==> src/rtl/spi_sram_target.sv <==
// SPI mode-0 serial SRAM responder (READ 0x03 / WRITE 0x02), oversampled in clk.
// Optional: define SPI_TARGET_ID_EN to answer 0x9F with ID bytes 0x0D 0x5D 0x00...
module spi_sram_target #(
    parameter int ADDR_BITS = 8
) (
    input  logic clk,
    input  logic rst_n,
    input  logic sclk_in,
    input  logic cs_in,
    input  logic mosi_in,
    output logic miso_out,
    output logic miso_oe
);

    typedef enum logic [2:0] {
        S_IDLE,
        S_CMD,
        S_ADDR,
        S_READ,
        S_WRITE,
        S_ID,
        S_IGNORE
    } state_t;

    state_t state, state_nxt;

    logic [1:0] sclk_s, cs_s, mosi_s;
    logic       sclk_d;
    logic       rise, fall, cs_hi, mosi_b;

    logic [4:0]           bit_cnt;
    logic [7:0]           rx_sr, tx_sr, rx_byte;
    logic [ADDR_BITS-1:0] addr, addr_in;
    logic                 is_rd;
    logic                 byte_end, addr_end, mem_we;
`ifdef SPI_TARGET_ID_EN
    logic                 id_cnt;
`endif

    logic [7:0] mem [2**ADDR_BITS];

    assign rise     = sclk_s[1] & ~sclk_d;
    assign fall     = ~sclk_s[1] & sclk_d;
    assign cs_hi    = cs_s[1];
    assign mosi_b   = mosi_s[1];
    assign rx_byte  = {rx_sr[6:0], mosi_b};
    assign addr_in  = {addr[ADDR_BITS-2:0], mosi_b};
    assign byte_end = rise && (bit_cnt == 5'd7);
    assign addr_end = rise && (bit_cnt == 5'd23);
    assign mem_we   = !cs_hi && (state == S_WRITE) && byte_end;

    always_comb begin
        state_nxt = state;
        if (cs_hi) begin
            state_nxt = S_IDLE;
        end else begin
            unique case (state)
                S_IDLE: state_nxt = S_CMD;
                S_CMD: begin
                    if (byte_end) begin
                        unique case (1'b1)
                            (rx_byte == 8'h03),
                            (rx_byte == 8'h02): state_nxt = S_ADDR;
`ifdef SPI_TARGET_ID_EN
                            (rx_byte == 8'h9F): state_nxt = S_ID;
`endif
                            default: state_nxt = S_IGNORE;
                        endcase
                    end
                end
                S_ADDR: begin
                    if (addr_end)
                        state_nxt = is_rd ? S_READ : S_WRITE;
                end
                default: state_nxt = state;
            endcase
        end
    end

    always_ff @(posedge clk or negedge rst_n) begin
        if (!rst_n) begin
            state  <= S_IDLE;
            sclk_s <= 2'b00;
            cs_s   <= 2'b11;
            mosi_s <= 2'b00;
            sclk_d <= 1'b0;
        end else begin
            state  <= state_nxt;
            sclk_s <= {sclk_s[0], sclk_in};
            cs_s   <= {cs_s[0], cs_in};
            mosi_s <= {mosi_s[0], mosi_in};
            sclk_d <= sclk_s[1];
        end
    end

    always_ff @(posedge clk or negedge rst_n) begin
        if (!rst_n) begin
            bit_cnt  <= '0;
            rx_sr    <= '0;
            tx_sr    <= '0;
            addr     <= '0;
            is_rd    <= 1'b0;
            miso_out <= 1'b0;
            miso_oe  <= 1'b0;
`ifdef SPI_TARGET_ID_EN
            id_cnt   <= 1'b0;
`endif
        end else if (cs_hi || state == S_IDLE) begin
            bit_cnt  <= '0;
            miso_out <= 1'b0;
            miso_oe  <= 1'b0;
        end else begin
            if (rise) begin
                rx_sr   <= rx_byte;
                bit_cnt <= bit_cnt + 1'b1;
                unique case (state)
                    S_CMD: begin
                        if (byte_end) begin
                            bit_cnt <= '0;
                            is_rd   <= (rx_byte == 8'h03);
`ifdef SPI_TARGET_ID_EN
                            tx_sr   <= 8'h0D;
                            id_cnt  <= 1'b0;
`endif
                        end
                    end
                    S_ADDR: begin
                        addr <= addr_in;
                        if (addr_end) begin
                            bit_cnt <= '0;
                            if (is_rd) begin
                                tx_sr <= mem[addr_in];
                                addr  <= addr_in + 1'b1;
                            end
                        end
                    end
                    S_READ: begin
                        if (byte_end) begin
                            bit_cnt <= '0;
                            tx_sr   <= mem[addr];
                            addr    <= addr + 1'b1;
                        end
                    end
                    S_WRITE: begin
                        if (byte_end) begin
                            bit_cnt <= '0;
                            addr    <= addr + 1'b1;
                        end
                    end
`ifdef SPI_TARGET_ID_EN
                    S_ID: begin
                        if (byte_end) begin
                            bit_cnt <= '0;
                            tx_sr   <= id_cnt ? 8'h00 : 8'h5D;
                            id_cnt  <= 1'b1;
                        end
                    end
`endif
                    default: bit_cnt <= '0;
                endcase
            end
            // Data leaves on the falling edge so it is settled for the initiator's next rise
            if (fall && (state == S_READ || state == S_ID)) begin
                miso_out <= tx_sr[7];
                tx_sr    <= {tx_sr[6:0], 1'b0};
                miso_oe  <= 1'b1;
            end
        end
    end

    always_ff @(posedge clk) begin
        if (mem_we)
            mem[addr] <= rx_byte;
    end

endmodule

==> config.mk <==
export PLATFORM = asap7
export DESIGN_NAME = spi_sram_target
export DESIGN_NICKNAME = d
export VERILOG_FILES = /design/src/rtl/spi_sram_target.sv
export SDC_FILE = /design/constraint.sdc
export NUM_CORES = 2
export LEC_CHECK = 0
export BUFFER_PORTS_ARGS = -buffer_cell BUFx2_ASAP7_75t_R
export CORE_ASPECT_RATIO = 0.9
export CORE_MARGIN = 0.75
export CORE_UTILIZATION = 59
export CORNER = TC
export CTS_BUF_LIST = BUFx4_ASAP7_75t_R BUFx8_ASAP7_75t_R BUFx16f_ASAP7_75t_R
export CTS_CLUSTER_DIAMETER = 5
export DETAILED_ROUTE_END_ITERATION = 10
export GPL_TIMING_DRIVEN = 1
export PLACE_DENSITY = 0.77
export SKIP_LAST_GASP = 1
export SLEW_MARGIN = 30
export SYNTH_ARGS = -nofsm -noshare
export SYNTH_HDL_FRONTEND = slang
export SYNTH_SLANG_ARGS = --single-unit
==> constraint.sdc <==
# times in ps, capacitances in fF
create_clock -name clk -period 470 [get_ports clk]
set_clock_uncertainty 20 [all_clocks]
set_input_delay 0 -clock clk [delete_from_list [all_inputs] [get_ports clk]]
set_output_delay 0 -clock clk [all_outputs]
set_load 2 [all_outputs]
== Word-level counts from Yosys, hierarchy flattened ==
Memories as Yosys holds them, arrays and structs flattened.
Index checks and enable logic that the tools add are counted.

* Eq/ne operators: 15
* Add/subtract/negate cells: 3
* Reduce and logical (&&, ||, !) cells: 23
* Bitwise operators: 5
* Mux-type cells: 27

{| class="wikitable"
|+ Operators by type and width
! cell !! count
|-
| $mux 8 || 8
|-
| $pmux 8 s2 || 2
|-
| $mux 5 || 4
|-
| $add 8x1->8 const B || 2
|-
| $eq 8x2->1 const B || 2
|-
| $mux 3 || 5
|-
| $ne 3x3->1 const B || 4
|-
| $pmux 5 s2 || 1
|-
| $pmux 3 s3 || 1
|-
| $reduce_and 4->1 || 2
|-
| $reduce_bool 2->1 || 4
|-
| $eq 3x2->1 const B || 2
|-
| $eq 3x3->1 const B || 2
|-
| $mux 1 || 6
|-
| $reduce_and 6->1 || 1
|-
| $add 5x1->5 const B || 1
|-
| $eq 5x3->1 const B || 1
|-
| $eq 5x5->1 const B || 1
|-
| $logic_and 1x1->1 || 5
|-
| $reduce_bool 4->1 || 1
|-
| $reduce_or 2->1 || 2
|-
| $eq 3x1->1 const B || 1
|-
| $logic_not 3->1 || 1
|-
| $ne 3x2->1 const B || 1
|-
| 9 further kinds || 13
|}

* Register bits after elaboration: 41
* RAM bits: 2048
* Word-level logic and storage cells: 86
* Memories: 1
* Output and inout bits: 2

{| class="wikitable"
|+ Memories
! memory !! depth !! width !! rd ports !! clocked after memory_dff !! wr ports !! RTL line !! RTL
|-
| mem || 256 || 8 || 2 || 0 || 1 || 40 || <nowiki>logic [7:0] mem [2**ADDR_BITS];</nowiki>
|}

== Longest topological paths before layout ==
* Depth after elaboration: 7
* Depth in mapped cells: 14
* Depth with buffers taken out: 9

== Worst setup path after synthesis ==
No wires, ideal clock.

* Path type: register to register
* Start: reg addr[0]
* End: reg tx_sr[1]
* Path slack: 25.6 ps
* Path buffers: 5
* Data required time: 422.4 ps
* Cell stages (with the launch flop): 13
* Arrival: 396.8 ps
* Cells stage by stage: DFFASRHQNx1 -> BUFx3 -> BUFx2 -> BUFx2 -> BUFx2 -> BUFx2 -> OA211x2 -> OAI21x1 -> AND4x1 -> AOI21x1 -> AND3x1 -> OR4x1 -> NAND3x1

* Cells in the longest elaborated chain, start to end: 6

{| class="wikitable"
|+ Ends and longest elaborated chain
! element !! RTL line !! RTL
|-
| from (decl) || 33 || <nowiki>logic [ADDR_BITS-1:0] addr, addr_in;</nowiki>
|-
| from (signal assigned) || 128 || <nowiki>addr <= addr_in;</nowiki>
|-
| from (signal assigned) || 133 || <nowiki>addr <= addr_in + 1'b1;</nowiki>
|-
| from (signal assigned) || 141 || <nowiki>addr <= addr + 1'b1;</nowiki>
|-
| $mem_v2 256x8 (*) || - ||
|-
| $mux 8 || 131 || <nowiki>if (is_rd) begin</nowiki>
|-
| $mux 8 || 129 || <nowiki>if (addr_end) begin</nowiki>
|-
| $pmux 8 s2 (*) || 116 || <nowiki>unique case (state)</nowiki>
|-
| $mux 8 (*) || 113 || <nowiki>if (rise) begin</nowiki>
|-
| $mux 8 (*) || 163 || <nowiki>if (fall && (state == S_READ || state == S_ID)) begin</nowiki>
|-
| to (signal assigned) || 132 || <nowiki>tx_sr <= mem[addr_in];</nowiki>
|-
| to (signal assigned) || 140 || <nowiki>tx_sr <= mem[addr];</nowiki>
|-
| to (signal assigned) || 165 || <nowiki>tx_sr <= {tx_sr[6:0], 1'b0};</nowiki>
|-
| to (decl) || 32 || <nowiki>logic [7:0] rx_sr, tx_sr, rx_byte;</nowiki>
|}

Every way passes the cells marked *; elsewhere a longest branch is shown, timed or not. The select of a mux whose other input is x is not followed.
A chain may end at the register's enable or synchronous reset.

== Final worst setup path ==
* Start: reg addr[0]
* End: reg tx_sr[7]

Same word-level chain as after synthesis.

==> reports/results.txt <==
Status = complete, but fails checks
Failing checks = setup timing
Mapped Cells = 14.3k
Final WS setup = -55.6 ps
Power, Total = 17.4 mW
Worst vdd ir = 6.11 mV
Crit-path slowest cell = OA211x2
Final HPWL DP = 40.2 mm
Worst-Skew Late Latency = 128 ps
Min Tclk post-route = 526 ps
Fraction of layout instances using a drive strength above 1 = 39.5%
GRT Util Overall = 20.8%
Hold EP = mosi_s[1]
Slew Viols, Final = 0
CP Capture Type = register
Starting density of the core = 59.4%
Crit path max fanout = 47
Worst slew pin tran = 238 ps
Reg2reg end = tx_sr[7]
Hold depth = 1
Vias/cell = 9.66
Largest net degree at the start of global routing = 130
Finished Layout Cells = 15.4k
NumNets Final = 14.6k
R2R depth = 13
Layout fillers = 13.5k
LEAKAGE = 2320 nW
DIE AREA = 0.00313 mm^2
Utilization after layout = 66.5%
# rows = 190
# port buffers = 6
Reg-to-reg startpoint = addr[0]
Syn avg cell area = 0.122 um^2
CTS tree = done
H-tree depth = 5
Seq/Total Area, Yosys = 35.1%
Routed wire length = 57.4 mm
Clock buffer depth = 4
DRC Markers = 0
Worst-path cell chain = BUFx3 -> BUFx12f -> INVx5 -> BUFx6f -> BUFx10 -> OA211x2 -> OR3x1 -> AND3x1 -> OR4x1 -> AO21x1 -> OR4x1 -> AND4x1 -> OR3x1
Post-DP Area = 0.00180 mm^2
Worst Path Buf+Inv = 5
Initial DRC Count = 4949
Core Area = 0.00294 mm^2
GRT overflow = 0
Slowest stage delay, CP = 62 ps
Root Driver = BUFx16f
Final hold vios = 0
Hold Startpoint = mosi_s[0]
Detail Route Antenna Nets = 0
First-pass GRT wire length = 79.7 mm
R2r setup slk = -56 ps
Tcrit/Tclk final = 112%
Die Span Y = 53.1 um
Gpl congestion = 0.667
I/O Pins = 7
Worst Hold Class = reg2reg
Crit path launch type = register
Synth Warn # = 1
Max Cap Violations = 0
Vias in the first global route = 125k
Post-synthesis simple-gate area fraction = 22.6%
Layout area overhead = 11.9%
Relative slew slack = 25.6%
First drt pass iteration count = 6
CTS buffer count = 289
Post-synthesis compound-gate area fraction = 33.1%
Required @ worst endpoint = 566 ps
Crit-path leading delay family = simple AND/OR/NAND/NOR gates
Crit path DAT = 622 ps
Die Width = 58.9 um
Total negative slack = -844 ps
CP Class = reg2reg
XOR/XNOR Fraction of Synth Area = 0.0275%
Register bit total from synthesis = 2089
Netlist cell types = 53
Clk sinks = 2089
Routed wire length per instance = 3.74 um
Asr flop ratio synth = 1.96%
# setup viols final = 87
Synth Flop Type = DFFHQNx1
Post-Syn Area = 0.00175 mm^2
Power per cell area = 8900 mW/mm^2
Adder-Cell Fraction of Synth Area = 0%
CTS clk-pin slew, worst paths = 12 ps
Post-route cell area = 0.00195 mm^2
F_max = 1900 MHz
Dpl cells = 14.7k
Vias = 148k
RSZ-0062 raised after global routing = true
Largest family of logic cells by synthesized area = compound AO/OA/AOI/OAI gates
Ant diodes = 0
[routing by layer]
metal / wire length (um) / GRT usage, % / up-vias / part of all wire [%]
M1: - / - / 50400 / -
M2: 16400 / 45.9 / 78700 / 29
M3: 25600 / 39.1 / 17100 / 45
M4: 12300 / 11.0 / 2106 / 21
M5: 2690 / 6.03 / 171 / 4.7
M6: 286 / 0.624 / 26 / 0.50
M7: 138 / 0.380 / - / 0.24
[logic make-up (layout without fill, tap and decap cells)]
logic type	after synthesis	in the layout
AOI/OAI and AO/OA	5161	5161
buffers and inverters	2628	3057
and+or+nand+nor	4440	4443
xor gates and xnor gates	3	3
DFF	2089	2089
other	1	41
[Yosys cell counts (6+ instances only)]
cell type    number  area, um^2
OAI22x1          41        5.98
AO33x2           15        2.19
NAND2x1        2205         193
AOI211x1         44        7.70
DFFHQNx1       2048         597
AO32x1           62        7.23
AND3x1          839        73.4
OR3x1           352        30.8
BUFx6f            9        1.31
NOR2x1          157        13.7
BUFx2          1236        90.1
AO21x1          651        56.9
NAND3x1           6       0.962
OR4x1            96        9.80
AOI22x1           8        1.17
NAND2x2          32        4.67
OR5x1            14        1.63
AO22x1           27        3.54
OA33x2          187        27.3
OAI21x1          90        10.5
OA22x2           27        3.94
BUFx4f            9        1.05
BUFx3           175        15.3
INVx1          1190        52.1
AOI21x1         942         110
OR2x2           166        14.5
AND4x1           36        3.67
AND2x2          520        45.5
OA21x2         1402         143
DFFASRHQNx1      41        15.5
AO221x1          95        13.9
OA211x2        1548         181
OA222x2           6        1.05
[final cells by class]
class | instances | area [um^2] | share of cell area [%]
Timing Repair inverter | 1 | 0.102 | 0.00522
Clock inverter | 165 | 28.9 | 1.48
Clock buffer | 365 | 110 | 5.63
Tie cell | 41 | 1.79 | 0.0917
Inverter | 1193 | 52.6 | 2.69
Tap cell | 572 | 16.7 | 0.853
Timing Repair Buffer | 1333 | 156 | 8.00
Multi-Input combinational cell | 9607 | 976 | 49.9
Sequential cell | 2089 | 613 | 31.3
[flip-flops by register name, summed over array words and instances, names as in the netlist]
| register | count |
|---|---|
| sclk_d | 1 |
| addr | 8 |
| state | 3 |
| rx_sr | 7 |
| tx_sr | 8 |
| miso_oe | 1 |
| bit_cnt | 5 |
| mem | 2048 |
| mosi_s | 2 |
| is_rd | 1 |
| cs_s | 2 |
| sclk_s | 2 |
| miso_out | 1 |
[where the power goes]
group          internal, mW  leakage [nW]  switching, mW
Sequential             5.31           446         0.0396
Combinational          1.34          1680           2.46
Clock                  5.20           199           3.05
[cell usage in the layout (no fill, tap or decap), types with 15 or more instances in the layout]
| cell type | n |
|---|---|
| AND2x2 | 499 |
| AND2x4 | 24 |
| AND3x1 | 831 |
| AND4x1 | 33 |
| AO21x1 | 650 |
| AO221x1 | 95 |
| AO22x1 | 24 |
| AO32x1 | 62 |
| AO33x2 | 15 |
| AOI211x1 | 44 |
| AOI21x1 | 942 |
| BUFx10 | 43 |
| BUFx12f | 53 |
| BUFx16f | 327 |
| BUFx2 | 48 |
| BUFx3 | 781 |
| BUFx4 | 21 |
| BUFx4f | 28 |
| BUFx6f | 364 |
| BUFx8 | 21 |
| DFFASRHQNx1 | 41 |
| DFFHQNx1 | 2048 |
| INVx1 | 1187 |
| INVx2 | 25 |
| INVx3 | 28 |
| INVx5 | 32 |
| INVx6 | 24 |
| NAND2x1 | 2188 |
| NAND2x2 | 49 |
| NOR2x1 | 156 |
| OA211x2 | 1548 |
| OA21x2 | 1402 |
| OA22x2 | 27 |
| OA33x2 | 187 |
| OAI21x1 | 90 |
| OAI22x1 | 41 |
| OR2x2 | 166 |
| OR3x1 | 349 |
| OR4x1 | 96 |
| TIEHIx1 | 41 |
[repair_timing]
| item | CTS | global route |
|---|---|---|
| pin swaps | 16 | 29 |
| setup buffers | 9 | 35 |
| gates resized for setup | 108 | 90 |
| hold endpoints to repair | 44 | 0 |
| gates cloned | 6 | 8 |
| hold buffers | 42 | 0 |
| setup endpoints to repair | 90 | 295 |
[stage by stage]
step / worst slack [ps] / hold WS [ps]
finish: -55.6 / 26.8
global route: -46.8 / 24.5
CTS: -25.9 / 6.02
detailed placement: -28.9 / -26.0
global placement: -30.4 / -26.3
floorplan: 25.6 / -46.7
[worst max path at each step]
stage / to / slack, ps / cells past startpoint / from
final: tx_sr[7] / -56 / 13 / addr[0]
after global routing: tx_sr[4] / -47 / 14 / addr[1]
after CTS: tx_sr[5] / -26 / 14 / addr[1]
after detailed placement: tx_sr[4] / -29 / 12 / addr[1]
after global placement: tx_sr[4] / -30 / 12 / addr[1]
after floorplan: tx_sr[1] / 26 / 12 / addr[0]
(Power assumes the default switching activity.)
